[src/rtl/abro_pkg.sv]
// Shared definitions for the a/b arrival FSM family: state encoding and
// handshake counter width.
package abro_pkg;

  typedef enum logic [1:0] {
    ST_IDLE    = 2'd0,
    ST_COLLECT = 2'd1,
    ST_FIRE    = 2'd2,
    ST_TOUT    = 2'd3
  } abro_state_e;

  localparam int FIRE_CNT_W = 8;

endpackage

[src/rtl/abro_timer.sv]
// Arrival timeout counter: counts while enabled, flags the last allowed cycle.
// A TMO_MAX of zero disables expiry entirely.
module abro_timer #(
  parameter int TMO_W   = 8,
  parameter int TMO_MAX = 200
) (
  input  logic clk,
  input  logic clr,
  input  logic en,
  output logic expired
);

  localparam logic [TMO_W-1:0] LP_LAST = (TMO_MAX == 0) ? '0 : TMO_W'(TMO_MAX - 1);

  logic [TMO_W-1:0] r_count;

  always_ff @(posedge clk) begin
    if (clr) begin
      r_count <= '0;
    end else if (en) begin
      r_count <= r_count + TMO_W'(1);
    end
  end

  assign expired = (TMO_MAX != 0) && (r_count == LP_LAST);

endmodule

[src/rtl/abro_rendezvous_ctrl.sv]
// N-way rendezvous: collects requester arrivals in any order, raises z once
// all have arrived and holds it until ack; clr or a timeout abandon the round.
module abro_rendezvous_ctrl
  import abro_pkg::*;
#(
  parameter int N       = 2,
  parameter int TMO_W   = 8,
  parameter int TMO_MAX = 200
) (
  input  logic                  clk,
  input  logic                  reset,
  input  logic [N-1:0]          req,
  input  logic                  clr,
  input  logic                  ack,
  output logic                  z,
  output logic [N-1:0]          seen,
  output logic                  busy,
  output logic                  timeout,
  output logic [FIRE_CNT_W-1:0] fire_cnt
);

  abro_state_e           r_state;
  logic [N-1:0]          r_seen;
  logic [FIRE_CNT_W-1:0] r_fire_cnt;

  logic [N-1:0] w_nxt;
  logic         w_all;
  logic         w_req_all;
  logic         w_expired;
  logic         w_tmr_clr;
  logic         w_tmr_en;

  assign w_nxt     = r_seen | req;
  assign w_all     = &w_nxt;
  assign w_req_all = &req;

  // Timer only runs in COLLECT; leaving COLLECT rearms it to zero so the
  // next round always starts counting from the first arrival edge.
  assign w_tmr_clr = reset || clr || (r_state != ST_COLLECT);
  assign w_tmr_en  = (r_state == ST_COLLECT) && !w_all && !w_expired;

  abro_timer #(
    .TMO_W  (TMO_W),
    .TMO_MAX(TMO_MAX)
  ) u_timer (
    .clk    (clk),
    .clr    (w_tmr_clr),
    .en     (w_tmr_en),
    .expired(w_expired)
  );

  always_ff @(posedge clk) begin
    if (reset) begin
      r_state    <= ST_IDLE;
      r_seen     <= '0;
      r_fire_cnt <= '0;
    end else if (clr) begin
      r_state <= ST_IDLE;
      r_seen  <= '0;
    end else begin
      case (r_state)
        ST_IDLE: begin
          if (req != '0) begin
            r_seen  <= req;
            r_state <= w_req_all ? ST_FIRE : ST_COLLECT;
          end
        end
        ST_COLLECT: begin
          // Completion beats expiry when both land on the same edge.
          r_seen <= w_nxt;
          if (w_all) begin
            r_state <= ST_FIRE;
          end else if (w_expired) begin
            r_state <= ST_TOUT;
          end
        end
        ST_FIRE: begin
          if (ack) begin
            r_seen     <= '0;
            r_fire_cnt <= r_fire_cnt + FIRE_CNT_W'(1);
            r_state    <= ST_IDLE;
          end
        end
        ST_TOUT: begin
          r_seen  <= '0;
          r_state <= ST_IDLE;
        end
        default: begin
          r_seen  <= '0;
          r_state <= ST_IDLE;
        end
      endcase
    end
  end

  assign z        = (r_state == ST_FIRE);
  assign busy     = (r_state == ST_COLLECT) || (r_state == ST_FIRE);
  assign timeout  = (r_state == ST_TOUT);
  assign seen     = r_seen;
  assign fire_cnt = r_fire_cnt;

endmodule

[config.mk]
export PLATFORM = ihp-sg13g2
export DESIGN_NAME = abro_rendezvous_ctrl
export DESIGN_NICKNAME = d
export VERILOG_FILES = /design/src/rtl/abro_pkg.sv /design/src/rtl/abro_timer.sv /design/src/rtl/abro_rendezvous_ctrl.sv
export SDC_FILE = /design/constraint.sdc
export NUM_CORES = 1
export LEC_CHECK = 0
export BUFFER_PORTS_ARGS = -buffer_cell sg13g2_buf_2
export CAP_MARGIN = 30
export CORE_MARGIN = 22
export CORE_UTILIZATION = 30
export DETAILED_ROUTE_END_ITERATION = 7
export SYNTH_ARGS = -nofsm -noshare
export SYNTH_HDL_FRONTEND = slang
export SYNTH_SLANG_ARGS = --single-unit
[constraint.sdc]
create_clock -name clk -period 1.29 [get_ports clk]
set_clock_uncertainty 0.1 [all_clocks]
set_input_delay 0.258 -clock clk [delete_from_list [all_inputs] [get_ports clk]]
set_output_delay 0.258 -clock clk [all_outputs]
set_load 0.005 [all_outputs]
[Word level (Yosys, flattened, before mapping)]
Index checks and enable logic that the tools add are counted.
Storage, ports and cells
  bits of input ports: 6
  register bits: 20
  logic and storage cells: 39
  output and inout port bits: 13
Operators by class
  bitwise logic cells: 2
  equal/unequal tests: 8
  reductions and logical operators: 15
  add/subtract/negate cells: 2
  multiplexer cells: 8
Operators by type and width (number)
  8-bit by 1-bit adder with 8-bit output, second input constant: 2
  2-bit case mux with 4 select lines: 2
  2-bit 2-to-1 mux: 6
  8-bit == test, second input constant: 1
  2-bit AND reduction: 3
  3-bit AND reduction: 2
  2-bit == test, second input constant: 2
  2-bit by 1-bit != test with 1-bit output, second input constant: 2
  1-bit logical OR: 3
  3-bit != test, second input constant: 1
  2-bit by 1-bit == test with 1-bit output, second input constant: 1
  1-bit logical AND: 2
  1-bit logical NOT: 2
  2-bit logical NOT: 1
  2-bit != test, second input constant: 1
  2-bit OR: 1
  2-bit nonzero test: 1
  2-bit OR reduction: 1
  1-bit NOT: 1

[Logic depth before layout (Yosys ltp)]
Gate-level depths: netlist of run 1.
  depth after elaboration: 5
  mapped depth: 6
  depth with buffers taken out: 4

[Hierarchy]
A second synthesis of run 1 with hierarchy kept.
Unflattened totals
  cell total of the unflattened synthesis: 119
  area, all modules: 1935.9 sq um
By module, submodules not included
  abro_rendezvous_ctrl: area each 1217.4 sq um, sequential area each 587.9 sq um, times used 1, cells an instance 78
  abro_timer: area each 718.5 sq um, sequential area each 391.9 sq um, times used 1, cells an instance 41

[Worst setup path after synthesis of run 1]
Ideal clock, no wire load.
  kind: input to register
  from: input port reset
  to: register u_timer.r_count[6]
  buffers on the path: 2
  cell stages on the path: 6
  path slack: 0.213 ns
  arrival time: 0.860 ns
  setup time: 0.117 ns
  data required time: 1.073 ns
  cell sequence: or2_1 > buf_2 > or2_1 > buf_2 > or4_1 > nand2_1
On the way
  cells in the longest elaborated chain, start to end: 2
RTL lines
  start, declared: line abro_rendezvous_ctrl.sv:11  | input logic reset,
  1-bit logical OR (2 in series): line abro_rendezvous_ctrl.sv:39  | assign w_tmr_clr = reset || clr || (r_state != ST_COLLECT);
  end signal, assigned: line abro_timer.sv:21  | r_count <= r_count + TMO_W'(1);
  end, declared: line abro_timer.sv:15  | logic [TMO_W-1:0] r_count;
No other way between the ends.
A chain may end at the register's enable or synchronous reset.

[Worst setup path after layout of run 1]
  from: register r_state[0]
  to: output port busy
On the way
  cells in the longest elaborated chain, start to end: 2
  elaborated cells between the ends (all ways): 3
  classes of those cells: eq/ne (2); reduce/logical (1)
RTL lines
  start, declared: line abro_rendezvous_ctrl.sv:22  | abro_state_e r_state;
  start signal, assigned: line abro_rendezvous_ctrl.sv:65  | r_state <= w_req_all ? ST_FIRE : ST_COLLECT;
  2-bit by 1-bit == test with 1-bit output or 2-bit == test (tied branches): line abro_rendezvous_ctrl.sv:97  | assign busy = (r_state == ST_COLLECT) || (r_state == ST_FIRE);
  1-bit logical OR *: line abro_rendezvous_ctrl.sv:97
  end, declared: line abro_rendezvous_ctrl.sv:17  | output logic busy,
Mark *: on every way between the ends. The rest lies on a longest branch, timed or not.

==> impl_metrics.py, run 1 <==
metrics = {
    "status": {
        "outcome": "finished, final reports clean",
    },
    "synth": {
        "post-synth-top-count-cell": "dfrbpq_1",
        "ys_warn_count": 1,
        "synth_cell_types": 32,
        "yosys.area_share.simple_pct": 31.03,
        "yosysTopAreaCell": "dfrbpq_1",
        "yosysSeqAreaShare_pct": 47.20,
        "synth_comb_area_leader": "simple AND/OR/NAND/NOR gates",
        "ys_ff_latch": 20,
        "syn_inst": 132,
        "synth_common_cells": "dfrbpq_1 (20), nor2_1 (13), inv_1 (9), o21ai_1 (9), a21oi_1 (8)",
        "synth_compound_area_share_pct": 10.58,
        "synth-xor-area-share_pct": 3.497,
        "syn_area_per_cell_um2": 15.72,
        "synthFlopType": "dfrbpq_1",
        "synthMuxAreaShare_pct": 2.622,
        "syn-cell-area_mm2": 0.002076,
        "synth_top_area_share_pct": 47.20,
        "synth_area_leaders": "dfrbpq_1 (47%), nor2_1 (4.5%), o21ai_1 (3.9%)",
    },
    "critical_path": {
        "r2r_slack_ns": 0.21,
        "path_class": "reg2out",
        "critPathLaunchType": "register",
        "critPathArrivalTime_ns": 0.81,
        "endpoint_kind": "output pin",
        "worstPathRequired_ns": 0.93,
        "cp_max_fo": 7,
    },
    "power_and_ir_drop": {
        "p_seq_share_pct": 71.6,
        "powerDensity_mw_per_mm2": 484.5,
        "p_int_w": 0.001016,
        "power_frac_clock_pct": 22.8,
        "p_sw_w": 0.0001725,
        "p_comb_share_pct": 5.6,
        "power.leakage_nw": 264.1,
        "p_sw_share_pct": 14.52,
        "irDropWorstVdd_mv": 3.481,
    },
    "floorplanning": {
        "core-area_mm2": 0.006592,
        "taps": 0,
        "ios": 19,
        "num_rows": 21,
        "die_h_um": 127.2,
        "start_util_pct": 31.49,
        "die_area_mm2": 0.01617,
        "chipWidth_um": 127.2,
    },
    "sta": {
        "slew_violations": 0,
        "grt_setup_unrepaired": "no",
        "drv_fanout": 0,
        "setup_violations": 0,
        "final_hold_viol_count": 0,
        "setup_tns_ns": 0,
        "fmax_ghz": 0.8569,
        "slew_headroom_pct": 91.73,
        "tightest_slew_ns": 0.2074,
        "period_share_pct": 90.47,
        "period_needed_ns": 1.167,
        "hold_ws_ns": 0.1459,
    },
    "clock_tree": {
        "clockBufferDepth": 2,
        "path_clk_slew_ns": 0.04,
        "post_cts_resized": 0,
        "cts_setup_buffers": 0,
        "insertion_delay_ns": 0.19,
        "cts_buffers": 5,
        "cts_num_sinks": 20,
        "htree_levels": 2,
        "cts_tree": "done",
        "cts-hold-fix-buffers": 0,
        "cts_root_buf": "buf_4",
    },
    "finish": {
        "nets": 184,
        "syn_to_final_growth_pct": 18.18,
        "drive_above_1_share_pct": 16.48,
        "diodes": 0,
        "final_util_pct": 37.21,
    },
    "global_route": {
        "grt_first_pass_wirelength_um": 5997,
        "antenna_found_initial": 0,
        "track_usage_pct": 3.422,
        "grt_max_degree": 9,
        "overflow": 0,
        "grt_pass1_vias": 1009,
    },
    "drt": {
        "post-route-drc-count": 0,
        "wl_metal3_um": 1525,
        "top_layer_used": "Metal4",
        "drt-initial-drc-count": 56,
        "routed_wirelength_um": 3490,
        "wl_metal4_um": 70,
        "drt_pass1_iterations": 4,
        "wl_per_cell_um": 19.83,
        "vias": 967,
        "vias_per_cell": 5.494,
        "wirelength_metal2_um": 1894,
        "drtAntennaViolNets": 0,
    },
    "place": {
        "gp_congestion": 0.4953,
        "portBuffers": 18,
        "post-dp-hpwl_um": 2788,
    },
    "hold_path": {
        "hold_path.class": "in2reg",
    },
    "job": {
        "maxCapViolations": 0,
    },
}
-- worst max-delay path, cell delays in order, from the launching register on --
cell and delay [ns]:
dfrbpq_2 0.22, nand2b_2 0.13, buf_1 0.13, nand2_1 0.06, buf_2 0.08
-- cell families (layout without fill, tap and decap cells) --
family                    after synthesis  in the layout
AOI/OAI and AO/OA                      22             22
other                                   1             20
muxes                                   3              3
DFF                                    20             20
and+or+nand+nor                        67             67
xor gates and xnor gates                5              5
buffers and inverters                  14             39
-- per-layer routing --
metal   vias up  global-route usage [%]
Metal5        -                       0
Metal3       13                   5.458
Metal2      412                   8.624
Metal1      542                       -
Metal4        0                       0
-- layout by cell type, fill, tap and decap left out, types with 7 or more instances in the layout --
cell,instances
nand2_1,7
buf_2,18
nand4_1,7
nor3_1,7
nor2_1,13
a21oi_1,8
inv_1,9
dfrbpq_1,19
o21ai_1,9
tiehi,20
buf_1,7
-- layout make-up --
type / instances / area [µm²]
fill: 444 / 4139
multi-input combinational: 97 / 990.7
sequential: 20 / 981.6
timing repair buffer: 25 / 214.1
tie: 20 / 145.2
clock buffer: 5 / 72.58
inverter: 9 / 48.99
-- worst paths after layout --
check	start	endpoint	cells past startpoint
worst min register to register	seen[1]	seen[1]	2
worst max register to register	u_timer.r_count[0]	u_timer.r_count[6]	4
worst max-delay path	r_state[0]	busy	4
worst min-delay path	ack	r_state[1]	2
-- metrics by stage --
stage          cells   power, W  instance area [µm²]  setup slack [ns]
2_1_floorplan    151  0.0009032                 2214            0.2132
3_3_place_gp     171  0.0009261                 2379            0.1248
3_5_place_dp     171  0.0009267                 2379            0.1301
4_1_cts          176   0.001201                 2451           0.04501
5_1_grt          176   0.001232                 2453           0.03867
6_report         176   0.001189                 2453            0.1230
-- power by group through the flow --
stage	logic, W	clock network, W	registers, W
5_1_grt	0.0000767	0.000303	0.000852
2_1_floorplan	0.0000429	0	0.000860
6_report	0.0000663	0.000271	0.000851
4_1_cts	0.0000663	0.000284	0.000851
3_3_place_gp	0.0000656	0	0.000860
3_5_place_dp	0.0000660	0	0.000861
-- sequential cells by signal, indices dropped and copies added, names as in the netlist --
| signal | flops |
|---|---|
| fire_cnt | 8 |
| seen | 2 |
| u_timer.r_count | 8 |
| r_state | 2 |
No activity file was read; power rests on OpenSTA's default activity.
==> run 2: changes to the inputs <==
Settings changed: CORE_AREA from default to 22 22 85 88, CORE_MARGIN 22 to default, CORE_UTILIZATION 30 to default, DIE_AREA from default to 0 0 107 110, PLACE_DENSITY from default to 0.77.
==> impl_metrics.py, run 2 (same netlist as run 1, synthesis figures left out) <==
metrics = {
    "status": {
        "outcome": "finished, final reports clean",
    },
    "clock_tree": {
        "cts_setup_buffers": 0,
        "cts_tree": "done",
        "insertion_delay_ns": 0.20,
        "cts_root_buf": "buf_2",
        "post_cts_resized": 0,
        "cts-hold-fix-buffers": 0,
        "cts_buffers": 5,
        "htree_levels": 2,
        "path_clk_slew_ns": 0.06,
        "clockBufferDepth": 2,
        "cts_num_sinks": 20,
    },
    "finish": {
        "multi_input_area_um2": 990.7,
        "final_common_cell": "buf_2",
        "final_cell_mix": "buf_2 (23), tiehi (20), dfrbpq_1 (19), nor2_1 (13)",
        "syn_to_final_growth_pct": 16.87,
        "fin_area_mm2": 0.002426,
        "nets": 184,
        "diodes": 0,
        "n_fill_cell": 222,
        "drive_above_1_share_pct": 16.48,
        "seqCellArea_um2": 981.6,
    },
    "global_route": {
        "grt_pass1_vias": 979,
        "antenna_found_initial": 0,
        "track_usage_pct": 4.484,
        "grt_first_pass_wirelength_um": 5702,
        "overflow": 0,
        "grt_max_degree": 9,
    },
    "floorplanning": {
        "chipWidth_um": 107,
        "ios": 19,
        "taps": 0,
        "num_rows": 17,
        "die_area_mm2": 0.01177,
        "start_util_pct": 51.37,
        "core-area_mm2": 0.004041,
        "die_h_um": 110,
    },
    "place": {
        "gp_congestion": 0.5240,
        "place_area_mm2": 0.002379,
        "portBuffers": 18,
        "post-dp-hpwl_um": 2668,
    },
    "drt": {
        "drt-initial-drc-count": 78,
        "vias": 989,
        "routed_wirelength_um": 3351,
        "wirelength_metal2_um": 1897,
        "wl_per_cell_um": 19.04,
        "vias_per_cell": 5.619,
        "drtAntennaViolNets": 0,
        "wl_metal3_um": 1342,
        "post-route-drc-count": 0,
        "wl_metal4_um": 112,
        "drt_pass1_iterations": 4,
    },
    "sta": {
        "grt_setup_unrepaired": "no",
        "fmax_ghz": 0.8451,
        "setup_violations": 0,
        "slew_violations": 0,
        "tightest_slew_ns": 0.2098,
        "setup_tns_ns": 0,
        "period_needed_ns": 1.183,
        "period_share_pct": 91.73,
        "final_hold_viol_count": 0,
        "slew_headroom_pct": 91.63,
        "drv_fanout": 0,
    },
    "critical_path": {
        "worstPathRequired_ns": 0.93,
        "critPathArrivalTime_ns": 0.83,
        "path_buf_inv": 2,
        "endpoint_kind": "output pin",
        "cp_max_fo": 7,
        "path_class": "reg2out",
        "critPathLaunchType": "register",
        "slowest_stage": "dfrbpq_2",
        "slowest_delay_ns": 0.22,
        "path_cells": "nand2b_2, buf_1, nand2_1, buf_2",
        "cp_top_family": "flip-flops",
    },
    "hold_path": {
        "hold_path.class": "in2reg",
    },
    "job": {
        "maxCapViolations": 0,
    },
    "power_and_ir_drop": {
        "power.leakage_nw": 108.3,
        "powerDensity_mw_per_mm2": 461.1,
        "irDropWorstVdd_mv": 3.381,
    },
}
[run 2: changes by cell type in the layout (fill, tap and decap cells not counted)]
cell	previous run	this run
buf_2	18	23
buf_4	5	0
[run 2: stage by stage]
stage / hold slack [ns] / utilization [%] / setup WS [ns] / std cells / power (W)
after global placement: 0.2032 / 58.87 / 0.1378 / 171 / 0.0009243
after floorplan: 0.1925 / - / 0.2132 / 151 / 0.0009032
after global routing: 0.08141 / 60.04 / 0.005819 / 176 / 0.001157
after CTS: 0.09156 / 59.99 / 0.05471 / 176 / 0.001127
final: 0.09647 / 60.04 / 0.1067 / 176 / 0.001119
after detailed placement: 0.2133 / 58.87 / 0.1088 / 171 / 0.0009267
[run 2: layer usage]
metal   track usage [%]  up-vias  part of all wire, %
Metal5                0        -                    0
Metal1                -      541                    -
Metal3            6.752       24                   40
Metal4           0.1634        0                  3.3
Metal2            11.56      424                   57
[run 2: worst paths after layout]
| path | from | slack [ns] | endpoint | cells past startpoint |
|---|---|---|---|---|
| worst min-delay path | reset | 0.1 | fire_cnt[2] | 2 |
| worst max register to register | r_state[1] | 0.18 | u_timer.r_count[5] | 4 |
| worst max-delay path | r_state[0] | 0.11 | busy | 4 |
| worst min register to register | fire_cnt[7] | 0.23 | fire_cnt[7] | 2 |
[run 2: report_power, final]
part           switching [W]  internal [W]
Clock               0.000127     0.0000769
Combinational      0.0000401     0.0000269
Sequential        0.00000487      0.000843
[run 2: area by class of cell]
class / count / share of cell area [%]
inverters: 9 / 2.019
tie cells: 20 / 5.984
clock buffers: 5 / 1.870
multi-input cells: 97 / 40.84
repair buffers: 25 / 8.826
flip-flops and latches: 20 / 40.46
==> run 3: changes to the inputs <==
Settings changed: ABC_AREA from default to 1, PLACE_DENSITY 0.77 to 0.72.
==> impl_metrics.py, run 3 <==
metrics = {
    "synth": {
        "yosysSeqAreaShare_pct": 51.09,
        "syn-cell-area_mm2": 0.001918,
        "synthMuxAreaShare_pct": 0,
        "synth_cell_types": 19,
        "ys_ff_latch": 20,
        "synth_compound_area_share_pct": 5.482,
        "syn_inst": 132,
        "synth_comb_area_leader": "simple AND/OR/NAND/NOR gates",
        "synthFlopType": "dfrbpq_1",
        "post-synth-top-count-cell": "nor2_1",
        "ys_warn_count": 1,
        "synth_area_leaders": "dfrbpq_1 (51%), nor2_1 (10%), nor3_1 (5.7%)",
        "syn_area_per_cell_um2": 14.53,
        "yosysTopAreaCell": "dfrbpq_1",
        "yosys.area_share.simple_pct": 37.37,
        "synth_top_area_share_pct": 51.09,
        "synth-xor-area-share_pct": 0,
        "synth_common_cells": "nor2_1 (27), dfrbpq_1 (20), inv_1 (16)",
    },
    "critical_path": {
        "critPathArrivalTime_ns": 1.13,
        "path_class": "reg2reg",
        "critPathLaunchType": "register",
        "slowest_stage": "dfrbpq_1",
        "endpoint_kind": "register",
        "slowest_delay_ns": 0.27,
        "worstPathRequired_ns": 1.27,
        "path_cells": "nand2_2, nor2_2, nand4_1, nor2b_2, nand2_1, nand2_1, nor2_1",
        "cp_common_cell": "nand2_1",
        "cp_max_fo": 5,
    },
    "sta": {
        "slew_violations": 0,
        "period_share_pct": 88.75,
        "setup_tns_ns": 0,
        "period_needed_ns": 1.145,
        "final_hold_viol_count": 0,
        "setup_violations": 0,
        "grt_setup_unrepaired": "no",
        "tightest_slew_ns": 0.1868,
        "slew_headroom_pct": 92.55,
        "drv_fanout": 0,
        "fmax_ghz": 0.8735,
    },
    "power_and_ir_drop": {
        "irDropWorstVdd_mv": 3.713,
        "powerDensity_mw_per_mm2": 488.5,
        "p_sw_w": 0.0001723,
        "power.leakage_nw": 114.8,
        "p_sw_share_pct": 15.47,
        "p_int_w": 0.0009409,
        "p_comb_share_pct": 5.5,
        "p_seq_share_pct": 76.1,
        "power_frac_clock_pct": 18.4,
    },
    "finish": {
        "final_util_pct": 56.40,
        "final_common_cell": "nor2_1",
        "syn_to_final_growth_pct": 18.83,
        "final_cell_mix": "nor2_1 (27), buf_2 (23), dfrbpq_1 (20), tiehi (20), inv_1 (16)",
        "fin_cells": 176,
        "drive_above_1_share_pct": 22.73,
        "nets": 184,
        "diodes": 0,
    },
    "drt": {
        "wirelength_metal2_um": 1886,
        "routed_wirelength_um": 3141,
        "post-route-drc-count": 0,
        "wl_per_cell_um": 17.85,
        "wl_metal4_um": 22,
        "drt-initial-drc-count": 78,
        "vias_per_cell": 4.977,
        "vias": 876,
        "wl_metal3_um": 1232,
        "drtAntennaViolNets": 0,
        "drt_pass1_iterations": 4,
    },
    "floorplanning": {
        "start_util_pct": 47.46,
        "die_h_um": 110,
        "core-area_mm2": 0.004041,
        "ios": 19,
        "taps": 0,
        "num_rows": 17,
        "chipWidth_um": 107,
        "die_area_mm2": 0.01177,
    },
    "global_route": {
        "grt_max_degree": 9,
        "grt_first_pass_wirelength_um": 5299,
        "antenna_found_initial": 0,
        "grt_pass1_vias": 929,
        "overflow": 0,
        "track_usage_pct": 4.160,
    },
    "clock_tree": {
        "cts_setup_buffers": 0,
        "path_clk_slew_ns": 0.06,
        "cts_buffers": 5,
        "cts_root_buf": "buf_2",
        "post_cts_resized": 0,
        "cts_tree": "done",
        "insertion_delay_ns": 0.20,
        "clockBufferDepth": 2,
        "cts-hold-fix-buffers": 0,
        "cts_num_sinks": 20,
        "htree_levels": 2,
    },
    "hold_path": {
        "hold_path.class": "in2reg",
    },
    "place": {
        "portBuffers": 18,
        "gp_congestion": 0.4665,
        "post-dp-hpwl_um": 2597,
        "place_inst": 171,
    },
    "job": {
        "maxCapViolations": 0,
    },
    "status": {
        "outcome": "finished, final reports clean",
    },
}
## run 3: cell types whose count changed after synthesis, moves of 6 or more
cell	change
nand4_1	-6
nor2_1	+14
nand2_1	+7
inv_1	+7
## run 3: through the flow
step	cell area, µm²	hold WS [ns]	setup WS [ns]	power, W
after floorplan	2056	0.1824	0.2937	0.0008992
after global placement	2234	0.1886	0.1440	0.0009206
after detailed placement	2234	0.2044	0.1102	0.0009214
after CTS	2279	0.1226	0.1333	0.001122
after global routing	2279	0.1324	0.002171	0.001147
final	2279	0.1307	0.1452	0.001113
## run 3: cells by family (layout without fill, tap and decap cells)
kind of cell           Yosys count  count (layout)
AND/OR/NAND/NOR                 82              82
buffers and inverters           18              43
other                            1              20
AO/OA/AOI/OAI                   11              11
flip-flops                      20              20
## run 3: path summary, 6_finish.rpt
check,start,endpoint,slack [ns],depth (start not counted)
setup / recovery,r_state[1],fire_cnt[7],0.15,7
hold / removal,reset,fire_cnt[6],0.13,2
setup reg to reg,r_state[1],fire_cnt[7],0.15,7
hold reg to reg,u_timer.r_count[2],u_timer.r_count[2],0.22,2
## run 3: final cells by class
cell class,count,area (µm²)
Inverter,18,108.9
Multi-Input combinational cell,93,821.9
Fill cell,241,1762
Timing Repair Buffer,20,177.8
Clock buffer,5,45.36
Sequential cell,20,979.8
Tie cell,20,145.2
## run 3: power by group through the flow
| stage | registers [W] | logic (W) | clock network (W) |
|---|---|---|---|
| floorplan | 0.000860 | 0.0000392 | 0 |
| global placement | 0.000861 | 0.0000597 | 0 |
| detailed placement | 0.000861 | 0.0000600 | 0 |
| CTS | 0.000846 | 0.0000602 | 0.000215 |
| global route | 0.000846 | 0.0000706 | 0.000231 |
| finish | 0.000847 | 0.0000612 | 0.000205 |
## run 3: routing by layer
layer / up-vias / track usage, % / part of all wire (%)
Metal3: 6 / 5.955 / 39
Metal5: - / 0 / 0
Metal4: 0 / 0 / 0.70
Metal1: 504 / - / -
Metal2: 366 / 11.27 / 60
## run 3: worst max-delay path: cells and delay by family, from the launching register on
kind          cells  cell delay, ns
flops             1            0.27
simple gates      7            0.66
